$ cat config.mk
export PLATFORM = ihp-sg13g2
export DESIGN_NAME = mem_arbiter
export DESIGN_NICKNAME = d
export VERILOG_FILES = /design/src/rtl/mem_pkg.sv /design/src/rtl/mem_burst_ctr.sv /design/src/rtl/mem_arbiter.sv
export SDC_FILE = /design/constraint.sdc
export NUM_CORES = 1
export LEC_CHECK = 0
export BUFFER_PORTS_ARGS = -buffer_cell sg13g2_buf_2
export CAP_MARGIN = 10
export CORE_ASPECT_RATIO = 1.1
export CORE_MARGIN = 24
export CORE_UTILIZATION = 47
export DETAILED_ROUTE_END_ITERATION = 8
export HOLD_SLACK_MARGIN = 0.05
export PLACE_DENSITY = 0.86
export SLEW_MARGIN = 20
export SYNTH_ARGS = -nofsm -noshare
export SYNTH_HDL_FRONTEND = slang
export SYNTH_SLANG_ARGS = --single-unit
$ cat constraint.sdc
create_clock -name clk -period 1.4 [get_ports clk]
set_input_delay 0.07 -clock clk [delete_from_list [all_inputs] [get_ports clk]]
set_output_delay 0.07 -clock clk [all_outputs]
set_load 0.005 [all_outputs]
$ cat src/rtl/mem_pkg.sv
// Shared definitions for the two-port memory arbiter: burst codes,
// burst-length decode and the arbiter FSM state encoding.
package mem_pkg;

  // Burst codes presented on i_acc_size / d_acc_size
  localparam logic [1:0] BURST_1  = 2'b00;
  localparam logic [1:0] BURST_4  = 2'b01;
  localparam logic [1:0] BURST_8  = 2'b10;
  localparam logic [1:0] BURST_16 = 2'b11;

  // Beat counter width; holds a beat count of up to 16
  localparam int CNT_W = 5;

  typedef enum logic [1:0] {
    IDLE    = 2'b00,
    GRANT_I = 2'b01,
    GRANT_D = 2'b10,
    DRAIN   = 2'b11
  } arb_state_t;

  // Number of beats in a burst for a given burst code
  function automatic logic [CNT_W-1:0] burst_len(input logic [1:0] code);
    case (code)
      BURST_1: return 5'd1;
      BURST_4: return 5'd4;
      BURST_8: return 5'd8;
      default: return 5'd16;
    endcase
  endfunction

endpackage

$ cat src/rtl/mem_burst_ctr.sv
// Beat counter and word-address incrementer for one burst. Loaded at grant,
// advanced once per accepted beat; 'last' flags the final beat of the burst.
module mem_burst_ctr
  import mem_pkg::*;
#(
  parameter int ADDRESS_SIZE = 32
) (
  input  logic                    clk,
  input  logic                    rst_n,
  input  logic                    load,
  input  logic [ADDRESS_SIZE-1:0] start_addr,
  input  logic [CNT_W-1:0]        len,
  input  logic                    adv,
  output logic [ADDRESS_SIZE-1:0] addr,
  output logic                    last
);

  logic [CNT_W-1:0] cnt;
  logic [CNT_W-1:0] len_q;

  // Capture burst at grant, then step address by one word per accepted beat
  always_ff @(posedge clk) begin
    if (!rst_n) begin
      addr  <= '0;
      cnt   <= '0;
      len_q <= '0;
    end else if (load) begin
      addr  <= start_addr;
      cnt   <= '0;
      len_q <= len;
    end else if (adv) begin
      addr  <= addr + ADDRESS_SIZE'(4);
      cnt   <= cnt + 5'd1;
    end
  end

  // cnt counts beats already accepted, so the last beat is at len-1
  assign last = (cnt == len_q - 5'd1);

endmodule

$ cat src/rtl/mem_arbiter.sv
// Two-port (fetch / data) burst arbiter in front of a single-ported memory.
// Round-robin on ties, one burst at a time, one-cycle DRAIN after each burst.
// Optional feature: define MEM_ARB_WATCHDOG_EN to abort bursts stalled by
// mem_busy for WD_LIMIT consecutive cycles and raise a sticky err.
module mem_arbiter
  import mem_pkg::*;
#(
  parameter int ADDRESS_SIZE = 32,
  parameter int DATA_SIZE    = 32,
  parameter int ACCESS_SIZE  = 2,
  parameter int WD_LIMIT     = 255
) (
  input  logic                    clk,
  input  logic                    rst_n,
  input  logic                    i_req,
  input  logic [ADDRESS_SIZE-1:0] i_addr,
  input  logic [ACCESS_SIZE-1:0]  i_acc_size,
  output logic                    i_beat,
  output logic                    i_rvalid,
  output logic                    i_done,
  input  logic                    d_req,
  input  logic [ADDRESS_SIZE-1:0] d_addr,
  input  logic [ACCESS_SIZE-1:0]  d_acc_size,
  input  logic                    d_wren,
  input  logic [DATA_SIZE-1:0]    d_wdata,
  output logic                    d_beat,
  output logic                    d_rvalid,
  output logic                    d_done,
  output logic [DATA_SIZE-1:0]    rdata,
  output logic [ADDRESS_SIZE-1:0] mem_addr,
  output logic [DATA_SIZE-1:0]    mem_d_in,
  input  logic [DATA_SIZE-1:0]    mem_d_out,
  output logic                    mem_wren,
  output logic                    mem_en,
  input  logic                    mem_busy,
  output logic                    err
);

  arb_state_t              state;
  logic                    last_d;     // 1: data port held the most recent grant
  logic                    wren_q;     // store burst in progress
  logic                    load;
  logic                    pick_d;
  logic                    in_grant;
  logic                    beat;
  logic                    stall;
  logic                    last;
  logic                    wd_trip;
  logic [ADDRESS_SIZE-1:0] cur_addr;
  logic [ADDRESS_SIZE-1:0] start_addr;
  logic [CNT_W-1:0]        start_len;

  assign in_grant = (state == GRANT_I) || (state == GRANT_D);
  assign beat     = in_grant && !mem_busy;
  assign stall    = in_grant && mem_busy;

  // Arbitration: a lone requester wins; on a tie the port not served last wins
  always_comb begin
    load   = 1'b0;
    pick_d = 1'b0;
    if (state == IDLE && (i_req || d_req)) begin
      load   = 1'b1;
      pick_d = d_req && (!i_req || !last_d);
    end
  end

  assign start_addr = pick_d ? d_addr : i_addr;
  assign start_len  = burst_len(pick_d ? d_acc_size[1:0] : i_acc_size[1:0]);

  mem_burst_ctr #(
    .ADDRESS_SIZE (ADDRESS_SIZE)
  ) u_ctr (
    .clk        (clk),
    .rst_n      (rst_n),
    .load       (load),
    .start_addr (start_addr),
    .len        (start_len),
    .adv        (beat),
    .addr       (cur_addr),
    .last       (last)
  );

`ifdef MEM_ARB_WATCHDOG_EN
  localparam int WD_W = $clog2(WD_LIMIT + 1);

  logic [WD_W-1:0] wd_cnt;

  // Trips on the WD_LIMIT-th consecutive stalled grant cycle
  assign wd_trip = stall && (wd_cnt == WD_W'(WD_LIMIT - 1));

  // Count consecutive stall cycles; err stays set until reset
  always_ff @(posedge clk) begin
    if (!rst_n) begin
      wd_cnt <= '0;
      err    <= 1'b0;
    end else begin
      wd_cnt <= (stall && !wd_trip) ? wd_cnt + 1'b1 : '0;
      if (wd_trip)
        err <= 1'b1;
    end
  end
`else
  assign wd_trip = 1'b0;
  assign err     = 1'b0;
`endif

  // Arbiter FSM plus registered read-valid flags for the cycle after each beat
  always_ff @(posedge clk) begin
    if (!rst_n) begin
      state    <= IDLE;
      last_d   <= 1'b0;
      wren_q   <= 1'b0;
      i_rvalid <= 1'b0;
      d_rvalid <= 1'b0;
    end else begin
      i_rvalid <= (state == GRANT_I) && !mem_busy;
      d_rvalid <= (state == GRANT_D) && !mem_busy && !wren_q;
      case (state)
        IDLE: begin
          if (load) begin
            state  <= pick_d ? GRANT_D : GRANT_I;
            last_d <= pick_d;
            wren_q <= pick_d && d_wren;
          end
        end
        GRANT_I, GRANT_D: begin
          if ((beat && last) || wd_trip)
            state <= DRAIN;
        end
        default: state <= IDLE;  // DRAIN is always a single cycle
      endcase
    end
  end

  assign i_beat   = (state == GRANT_I) && !mem_busy;
  assign d_beat   = (state == GRANT_D) && !mem_busy;
  assign i_done   = (state == DRAIN) && !last_d;
  assign d_done   = (state == DRAIN) && last_d;
  assign mem_en   = in_grant;
  assign mem_wren = (state == GRANT_D) && wren_q;
  assign mem_addr = in_grant ? cur_addr : '0;
  assign mem_d_in = mem_wren ? d_wdata : '0;
  assign rdata    = (i_rvalid || d_rvalid) ? mem_d_out : '0;

endmodule

## Word-level counts from Yosys, hierarchy flattened

Index checks and enable logic that the tools add are counted.

| operators by class | value |
|---|---|
| add/sub/neg operators | 3 |
| equality and inequality tests | 8 |
| mux-type cells | 14 |
| bitwise logic cells | 1 |
| reduce and logical (&&, ||, !) cells | 26 |

Operator list:

| cell | number |
|---|---|
| 32-bit 2-to-1 mux | 6 |
| 32-bit by 3-bit adder with 32-bit output (second input constant) | 1 |
| 5-bit case mux with 3 select lines | 1 |
| 1-bit logical AND | 11 |
| 2-bit 2-to-1 mux | 4 |
| 2-bit == test (second input constant) | 3 |
| 5-bit by 1-bit adder with 5-bit output (second input constant) | 1 |
| 5-bit == test | 1 |
| 5-bit by 1-bit subtractor with 5-bit output (second input constant) | 1 |
| 2-bit by 1-bit == test with 1-bit output (second input constant) | 2 |
| 1-bit zero test | 4 |
| 2-bit zero test | 2 |
| 1-bit logical OR | 4 |
| 2-bit != test (second input constant) | 2 |
| 2-bit case mux with 2 select lines | 1 |
| 2-bit AND reduction | 2 |
| 2-bit OR reduction | 2 |
| 1-bit 2-to-1 mux | 2 |
| 2-bit nonzero test | 1 |
| 1-bit inverter | 1 |

| storage, ports and cells | value |
|---|---|
| register bits after elaboration | 48 |
| input bits | 138 |
| output and inout bits | 105 |

## Logic depth before layout (Yosys ltp)

Gate-level depths: netlist of run 1.

| logic depth | value |
|---|---|
| word-level depth | 7 |
| mapped depth | 8 |

## Modules after synthesis

From an unflattened synthesis of run 1, not the netlist that was laid out.

| unflattened totals | value |
|---|---|
| cell total of the unflattened synthesis | 462 |
| area total of the unflattened synthesis | 6894.6 um^2 |

By module, submodules not included:

| module | times used | cells an instance | area an instance (um^2) | seq. area each (um^2) |
|---|---|---|---|---|
| mem_burst_ctr | 1 | 260 | 4345.5 | 2057.5 |
| mem_arbiter | 1 | 202 | 2549.2 | 293.9 |

## Worst setup path after synthesis of run 1

No wires, ideal clock.

| timing | value |
|---|---|
| path type | reg-to-reg |
| start | register u_ctr.addr[6] |
| end | register u_ctr.addr[18] |
| arrival time | 1.138 ns |
| data required time | 1.261 ns |
| setup slack | 0.123 ns |
| stages on the path, launching flop included | 7 |
| period minus slack after synthesis | 1.277 ns |
| cell sequence | dfrbpq_1 -> buf_8 -> nand4_1 -> nor4_2 -> nand3_1 -> xor2_1 -> a221oi_1 |

| on the way | value |
|---|---|
| cells in the longest elaborated chain, start to end | 3 |

RTL lines:

| item | RTL line | RTL |
|---|---|---|
| start, declared | mem_burst_ctr.sv:14 | `output logic [ADDRESS_SIZE-1:0] addr,` |
| start signal, assigned | mem_burst_ctr.sv:28 | `addr <= start_addr;` |
| start signal, assigned | mem_burst_ctr.sv:32 | `addr <= addr + ADDRESS_SIZE'(4);` |
| 32-bit by 3-bit adder with 32-bit output | mem_burst_ctr.sv:32 |  |
| 32-bit 2-to-1 mux | mem_burst_ctr.sv:31 | `end else if (adv) begin` |
| 32-bit 2-to-1 mux | mem_burst_ctr.sv:27 | `end else if (load) begin` |

Every way passes these cells. The select of a mux whose other input is x is not followed.
A chain may end at the register's enable or synchronous reset.

## Worst setup path in the final report of run 1

| timing | value |
|---|---|
| start | register u_ctr.addr[14] |
| end | register u_ctr.addr[18] |

The elaborated chain is that of the path after synthesis.

==> flow_summary.toml, run 1 <==
[drt]
drc = 0
drt_iter0_markers = 359
first_pass_iters = 4
wl_per_cell_um = 28.2
metal4_length_mm = 1.06
dr_wl_metal3_mm = 10.6
drt_wl_total_mm = 23.6
ant_nets = 0
vias = 4702
vias_per_cell = 5.62
wl_metal2_mm = 11.9
topRoutingLayerUsed = "Metal5"

[worst_hold_path]
hp-start = "i_addr[9]"
min_path_type = "input port to register"

[cells_and_area]
antenna_cells = 0
fillers = 682
stdcell_count = 837
fin_area_um2 = 9790
drive_above_1_share_pct = 34.1
nNetsFinal = 976
syn2layout_area_growth_pct = 45.3

[sta]
period_needed_ns = 1.35
maxSlewViolCount = 0
setup_viol_count_final = 0
setup_slack_ns = 0.0513
min_period_over_period_pct = 96.3
drv_fanout = 0
tightest_slew_ns = 0.418
relSlewSlack_pct = 83.3
hold_slack_ns = 0.0673
clock.fmax_ghz = 0.741
skew_ns = 0.00599
hold_violations = 0

[floorplan]
start_util_pct = 48.9
num_rows = 32
fp.dieH_um = 174
die_area_um2 = 28100
ios = 243
die_w_um = 162
core_area_um2 = 13800
taps = 0

[worst_setup_path]
cpMaxStageDelayCell = "dfrbpq_1"
crit_top_cell = "buf_2"
critPathLaunch = "u_ctr.addr[14]$_SDFFE_PN0P_"
r2r_start = "u_ctr.addr[14]$_SDFFE_PN0P_"
cp.arrival_ns = 1.44
setup.worst_path.class = "register to register"
critPathLaunchType = "register"
max_stage_delay_ns = 0.24
reg2reg_setup_slack_ns = 0.05
required_ns = 1.49
end_kind = "register"
path_cells = "nand4_1 -> buf_2 -> nor4_2 -> buf_2 -> nand3_1 -> xor2_1 -> a221oi_1"
critPathMaxFanout = 8

[synth]
synth_area_um2 = 6740
yosysWarnings = 1
synthCells = 495
avgSynthCellArea_um2 = 13.6
ys_types = 33
yosysSeqAreaShare_pct = 34.2
synth-seq-cells = 47

[cts]
cts-root-buf = "buf_4"
htree_num_levels = 3
clkSinkCount = 47
clk_pin_slew_worst_paths_ns = 0.05
cts_buffers = 9
clk_latency_ns = 0.24
cts_tree = "done"
ctsLongestPathBuffers = 2

[power]
peakVddDrop_mv = 5.63
finalPower_uw = 4190
power.density_nw_per_um2 = 428
total_leakage_power_uw = 0.312

[flow_run]
maxCapViolations = 0

[placement]
gp_congestion = 0.675
place_hpwl_mm = 20.0
placed_cells = 809
numPortBuffers = 241
place_area_um2 = 9410
pre_cts_slack_ns = 0.0137

[outcome]
status = "finished, final reports clean"

[grt]
overflow = 0
grt_pass1_wl_mm = 34.0
grt_usage_pct = 10.8
grt_pass1_vias = 4620
grt_max_degree = 9
antenna_found_initial = 0
==> synthesized netlist by cell type <==
cell type	number	share of area, %
inv_1	16	1.3
nor3_1	9	1.2
nand4_1	20	3.2
mux2_1	21	5.7
and3_1	8	1.5
and4_1	7	1.5
nand2_1	32	3.4
buf_4	2	0.43
buf_8	2	0.70
dfrbpq_1	47	34
or4_1	2	0.43
o21ai_1	23	3.1
buf_2	5	0.67
a21o_1	7	1.3
xnor2_1	8	1.7
or3_1	4	0.75
tiehi	1	0.11
a221oi_1	9	1.9
nor2b_1	33	4.4
a22oi_1	7	1.1
nor4_2	3	0.97
tielo	1	0.11
nand2b_1	8	1.1
nor2_2	2	0.32
buf_1	34	3.7
and2_1	69	9.3
nand3b_1	5	0.94
xor2_1	10	2.2
nand3_1	27	3.6
nor2_1	34	3.7
or2_1	2	0.27
nor4_1	4	0.65
a21oi_1	33	4.4
==> report_power, final <==
part | internal (µW) | switching, µW | total (µW)
sequential | 2100 | 120 | 2220
clock | 239 | 307 | 546
combinational | 659 | 764 | 1420
total | 3000 | 1190 | 4190
==> sequential cells by signal, indices dropped and copies added (netlist names) <==
name and count:
i_rvalid 1, u_ctr.len_q 4, u_ctr.addr 32, last_d 1, u_ctr.cnt 5, state 2, wren_q 1, d_rvalid 1
==> stage by stage <==
stage / setup TNS (ns) / util, %
2_1_floorplan: 0 / -
4_1_cts: 0 / 70.4
6_report: 0 / 71.1
3_3_place_gp: 0 / 68.4
5_1_grt: -0.0707 / 71.1
3_5_place_dp: 0 / 68.4
==> cells in the final DEF, fill, tap and decap left out, types with 2 or more instances in the layout <==
cell type / n
a21o_1: 7
a21oi_1: 32
a221oi_1: 9
a22oi_1: 7
and2_1: 69
and3_1: 7
and4_1: 7
buf_1: 59
buf_2: 263
buf_4: 10
dfrbpq_1: 43
dfrbpq_2: 4
dlygate4sd3_1: 6
inv_1: 17
mux2_1: 21
nand2_1: 32
nand2b_1: 8
nand3_1: 27
nand3b_1: 5
nand4_1: 20
nor2_1: 34
nor2_2: 2
nor2b_1: 33
nor3_1: 9
nor4_1: 3
nor4_2: 4
o21ai_1: 23
or2_1: 2
or3_1: 4
or4_1: 2
tiehi: 47
xnor2_1: 8
xor2_1: 10
==> critical path: cells and delay by family, from the launching register on <==
kind                   cells  cell delay (ns)
flip-flops                 1             0.24
AND/OR/NAND/NOR            3             0.40
AO/OA/AOI/OAI              1             0.15
XOR/XNOR                   1             0.12
buffers and inverters      2             0.28
==> cells by family after synthesis <==
kind of cell           count (synthesis)  share of synthesized area (%)
multiplexers                          21                           5.66
XOR/XNOR                              18                           3.88
flip-flops                            47                           34.2
AO/OA/AOI/OAI                         79                           11.9
other                                  2                          0.216
buffers and inverters                 59                           6.76
AND/OR/NAND/NOR                      269                           37.4
==> final timing paths <==
check / endpoint / depth (start not counted)
worst max-delay path: u_ctr.addr[18]$_SDFFE_PN0P_ / 7
worst max register to register: u_ctr.addr[18]$_SDFFE_PN0P_ / 7
worst min register to register: d_rvalid$_SDFF_PN0_ / 1
worst min-delay path: u_ctr.addr[9]$_SDFFE_PN0P_ / 3
==> repair_timing <==
item,CTS,global route
resized for setup,2,17
setup buffers,4,8
pin swaps,3,9
endpoints found under the setup margin,26,59
endpoints found under the hold margin,6,0
hold buffers,6,0
cloned,0,0
==> layout make-up <==
| type | instances | area, µm² | area share (%) |
|---|---|---|---|
| flip-flops and latches | 47 | 2310 | 23.6 |
| multi-input cells | 387 | 3980 | 40.7 |
| inverters | 16 | 87.1 | 0.890 |
| clock buffers | 9 | 131 | 1.33 |
| clock inverters | 1 | 5.44 | 0.0556 |
| repair buffers | 329 | 2930 | 29.9 |
| tie cells | 48 | 348 | 3.56 |
==> layer usage <==
| metal | track usage (%) | vias to the layer above |
|---|---|---|
| Metal1 | - | 2370 |
| Metal2 | 27.1 | 2144 |
| Metal3 | 16.9 | 186 |
| Metal4 | 0.142 | 2 |
| Metal5 | 0 | - |
Power figures use the tool's default switching activity.
==> run 2: changes to the inputs <==
CORE_UTILIZATION = 48   (was 47)
CTS_BUF_LIST = sg13g2_buf_4   (was not set)
PLACE_DENSITY = 0.87   (was 0.86)
==> flow_summary.toml, run 2 (synthesis gave the netlist of run 1 again) <==
[worst_hold_path]
min_path_type = "input port to register"
hp-start = "i_addr[9]"

[grt]
antenna_found_initial = 0
overflow = 0
grt_max_degree = 9
grt_usage_pct = 11.4
grt_pass1_wl_mm = 34.7
grt_pass1_vias = 4600

[worst_setup_path]
reg2reg_setup_slack_ns = 0.05
cpMaxStageDelayCell = "nor3_1"
cp.arrival_ns = 1.45
critPathMaxFanout = 6
critPathLaunch = "u_ctr.addr[3]$_SDFFE_PN0P_"
setup.worst_path.class = "register to register"
critPathLaunchType = "register"
crit_top_cell = "nand4_1"
cp_top_family = "simple AND/OR/NAND/NOR gates"
end_kind = "register"
max_stage_delay_ns = 0.29
r2r_start = "u_ctr.addr[3]$_SDFFE_PN0P_"
required_ns = 1.50
worst-path-buf-inv = 1
path_cells = "nand4_1 -> buf_2 -> nor3_1 -> nand4_1 -> a221oi_1"

[cts]
cts_tree = "done"
clkSinkCount = 47
cts_buffers = 9
cts-root-buf = "buf_4"
ctsLongestPathBuffers = 2
clk_pin_slew_worst_paths_ns = 0.05
clk_latency_ns = 0.24
htree_num_levels = 3

[sta]
tightest_slew_ns = 0.325
setup_viol_count_final = 0
maxSlewViolCount = 0
clock.fmax_ghz = 0.739
skew_ns = 0.00548
period_needed_ns = 1.35
drv_fanout = 0
hold_violations = 0
rsz0062_at_grt = "yes"
min_period_over_period_pct = 96.7
hold_slack_ns = 0.0758
relSlewSlack_pct = 87.0

[cells_and_area]
antenna_cells = 0
stdcell_count = 841
final_common_cell = "buf_2"
fillers = 677
syn2layout_area_growth_pct = 46.3
top_regs = "u_ctr.addr (32), u_ctr.cnt (5), u_ctr.len_q (4)"
fin_area_um2 = 9850
nNetsFinal = 980
regMostFlops = "u_ctr.addr"
drive_above_1_share_pct = 34.4
largest_reg_flops = 32
final_cell_mix = "buf_2 (263), and2_1 (69), buf_1 (61)"
register_area_um2 = 2310
multi_input_area_um2 = 4000

[power]
p_int_uw = 3020
p_comb_share_pct = 34.5
swShare_pct = 28.5
finalPower_uw = 4220
total_leakage_power_uw = 0.300
p_sw_uw = 1200
power.density_nw_per_um2 = 428
seqPwrFrac_pct = 52.7
clockPowerShare_pct = 12.8
peakVddDrop_mv = 10.4

[floorplan]
num_rows = 32
taps = 0
start_util_pct = 49.4
ios = 243
core_area_um2 = 13600
die_w_um = 161
die_area_um2 = 27700
fp.dieH_um = 172

[drt]
vias_per_cell = 5.79
ant_nets = 0
first_pass_iters = 4
wl_per_cell_um = 28.7
drc = 0
drt_iter0_markers = 329
dr_wl_metal3_mm = 10.5
wl_metal2_mm = 12.2
metal4_length_mm = 1.41
vias = 4868
drt_wl_total_mm = 24.1

[placement]
gp_congestion = 0.678
placed_cells = 810
place_hpwl_mm = 20.6
place_area_um2 = 9420
numPortBuffers = 241

[flow_run]
maxCapViolations = 0

[outcome]
status = "finished, final reports clean"
==> run 2: worst register-to-register path: stages, from the launching register on <==
cell	delay [ns]
dfrbpq_1	0.24
nand4_1	0.12
buf_2	0.16
nor3_1	0.29
nand4_1	0.25
a221oi_1	0.17
==> run 2: layout make-up <==
class / count / area share [%]
tie: 48 / 3.54
clock buffer: 9 / 1.33
sequential: 47 / 23.4
clock inverter: 1 / 0.0553
timing repair buffer: 333 / 30.1
inverter: 16 / 0.884
multi-input combinational: 387 / 40.6
==> run 2: final timing paths <==
check | to | cells after the start
setup / recovery | u_ctr.addr[9]$_SDFFE_PN0P_ | 5
hold / removal | u_ctr.addr[9]$_SDFFE_PN0P_ | 3
setup reg to reg | u_ctr.addr[9]$_SDFFE_PN0P_ | 5
hold reg to reg | d_rvalid$_SDFF_PN0_ | 1
==> run 2: layer usage <==
metal / vias up / share of wire [%] / global-route usage, %
Metal5: - / 0.099 / 0
Metal4: 2 / 5.8 / 0.484
Metal3: 230 / 43 / 16.7
Metal2: 2254 / 51 / 30.1
Metal1: 2382 / - / -
==> run 2: power by group through the flow <==
stage,clock (µW),sequential [µW],combinational [µW]
6_report,541,2220,1460
5_1_grt,607,2240,1590
4_1_cts,550,2220,1390
3_5_place_dp,0,2240,1340
3_3_place_gp,0,2230,1300
2_1_floorplan,0,2200,802
==> run 2: what timing repair did <==
item	4_1_cts	5_1_grt
cloned	0	0
hold buffers	5	0
resized for setup	4	19
endpoints found under the setup margin	29	52
setup buffers	7	9
endpoints found under the hold margin	8	0
pin swaps	2	8
==> run 2: through the flow <==
| stage | TNS (ns) | util, % | setup WS, ns |
|---|---|---|---|
| after floorplan | 0 | - | 0.123 |
| after global placement | 0 | 69.0 | 0.0899 |
| after detailed placement | -0.0203 | 69.0 | -0.0203 |
| after CTS | 0 | 71.1 | 0.00457 |
| after global routing | -0.0669 | 72.2 | -0.0237 |
| final | 0 | 72.2 | 0.0466 |
==> run 3: changes to the inputs <==
CORE_UTILIZATION = 51   (was 48)
PLACE_DENSITY = 0.92   (was 0.87)
clock period = 1.6 ns   (was 1.4 ns; I/O delays follow)
==> flow_summary.toml, run 3 (synthesis gave the netlist of run 1 again) <==
[cells_and_area]
antenna_cells = 0
largest_reg_flops = 32
final_common_cell = "buf_2"
syn2layout_area_growth_pct = 41.9
stdcell_count = 815
drive_above_1_share_pct = 32.1
regMostFlops = "u_ctr.addr"
nNetsFinal = 954
utilization_pct = 74.5
final_cell_mix = "buf_2 (246), and2_1 (69), buf_1 (57)"
top_regs = "u_ctr.addr (32), u_ctr.cnt (5), u_ctr.len_q (4)"

[placement]
gp_congestion = 0.649
placed_cells = 794
numPortBuffers = 241
place_hpwl_mm = 20.5

[worst_setup_path]
required_ns = 1.69
cp.arrival_ns = 1.61
setup.worst_path.class = "register to register"
critPathLaunchType = "register"
critPathMaxFanout = 6
end_kind = "register"

[cts]
clk_latency_ns = 0.23
htree_num_levels = 3
clkSinkCount = 47
clk_pin_slew_worst_paths_ns = 0.04
ctsLongestPathBuffers = 2
cts-root-buf = "buf_4"
cts_buffers = 9
cts_tree = "done"

[power]
peakVddDrop_mv = 6.96
p_sw_uw = 1000
swShare_pct = 28.0
clockPowerShare_pct = 12.8
power.density_nw_per_um2 = 374
p_comb_share_pct = 32.3
seqPwrFrac_pct = 54.9
p_int_uw = 2570
total_leakage_power_uw = 0.268

[grt]
grt_pass1_wl_mm = 33.6
overflow = 0
grt_max_degree = 9
grt_usage_pct = 11.3
grt_pass1_vias = 4450
antenna_found_initial = 0

[sta]
clock.fmax_ghz = 0.659
tns_ns = 0
setup_viol_count_final = 0
relSlewSlack_pct = 85.0
tightest_slew_ns = 0.375
hold_violations = 0
maxSlewViolCount = 0
skew_ns = 0.00567
min_period_over_period_pct = 94.8
rsz0062_at_grt = "no"
period_needed_ns = 1.52
drv_fanout = 0

[floorplan]
taps = 0
fp.dieH_um = 169
start_util_pct = 52.5
die_w_um = 158
core_area_um2 = 12800
num_rows = 31
ios = 243
die_area_um2 = 26600

[drt]
drc = 0
drt_iter0_markers = 367
first_pass_iters = 5
drt_wl_total_mm = 23.6
ant_nets = 0
wl_per_cell_um = 28.9
vias = 4721
vias_per_cell = 5.79

[outcome]
status = "finished, final reports clean"

[flow_run]
maxCapViolations = 0

[worst_hold_path]
min_path_type = "input port to register"
[run 3: changes by cell type in the layout (fill, tap and decap cells not counted), moves of 2 or more]
| cell | delta |
|---|---|
| buf_2 | -17 |
| buf_1 | -4 |
| buf_4 | -4 |
| dfrbpq_1 | +3 |
| dfrbpq_2 | -3 |
| nor4_1 | +2 |
| nor4_2 | -2 |
[run 3: final cells by class]
cell class	count	area, µm²
Multi-Input combinational cell	387	3970
Fill cell	602	3270
Timing Repair Buffer	307	2710
Sequential cell	47	2300
Tie cell	48	348
Clock buffer	9	131
Inverter	16	88.9
Clock inverter	1	5.44
[run 3: final timing paths]
path	startpoint	end	slack (ns)	depth (start not counted)
max	u_ctr.addr[2]$_SDFFE_PN0P_	u_ctr.addr[30]$_SDFFE_PN0P_	0.08	7
min	d_addr[4]	u_ctr.addr[4]$_SDFFE_PN0P_	0.08	3
max reg2reg	u_ctr.addr[2]$_SDFFE_PN0P_	u_ctr.addr[30]$_SDFFE_PN0P_	0.08	7
min reg2reg	wren_q$_SDFFE_PN0P_	d_rvalid$_SDFF_PN0_	0.30	1
[run 3: worst max-delay path: stages (launching register included)]
cell	delay, ns
dfrbpq_1	0.24
nand4_1	0.35
buf_1	0.16
nor2_2	0.11
nand4_1	0.16
buf_2	0.13
or2_1	0.10
a221oi_1	0.13
[run 3: power by group through the flow]
| stage | logic, µW | clock network (µW) | registers (µW) |
|---|---|---|---|
| CTS | 1130 | 469 | 1960 |
| detailed placement | 1120 | 0 | 1980 |
| global placement | 1080 | 0 | 1970 |
| floorplan | 702 | 0 | 1920 |
| global route | 1260 | 506 | 1980 |
| finish | 1150 | 457 | 1960 |
[run 3: what timing repair did]
action                                 4_1_cts  5_1_grt
setup endpoints to repair                    0       15
endpoints found under the hold margin        4        0
setup buffers                                0        7
hold buffers                                 4        0
gates resized for setup                      0        2
[run 3: metal layers]
layer	vias up	global-route usage (%)	wire length, µm
Metal1	2321	-	-
Metal4	2	0.186	1330
Metal2	2176	30.1	12400
Metal3	222	16.5	9870
Metal5	-	0	4
[run 3: through the flow]
stage | hold slack (ns) | instance area [µm²] | worst slack (ns) | total power [µW]
CTS | 0.0719 | 9490 | 0.0210 | 3560
detailed placement | 0.267 | 9290 | 0.0379 | 3100
floorplan | 0.187 | 7070 | 0.323 | 2630
finish | 0.0808 | 9560 | 0.0826 | 3570
global route | 0.0722 | 9560 | 0.00871 | 3740
global placement | 0.261 | 9290 | 0.135 | 3050
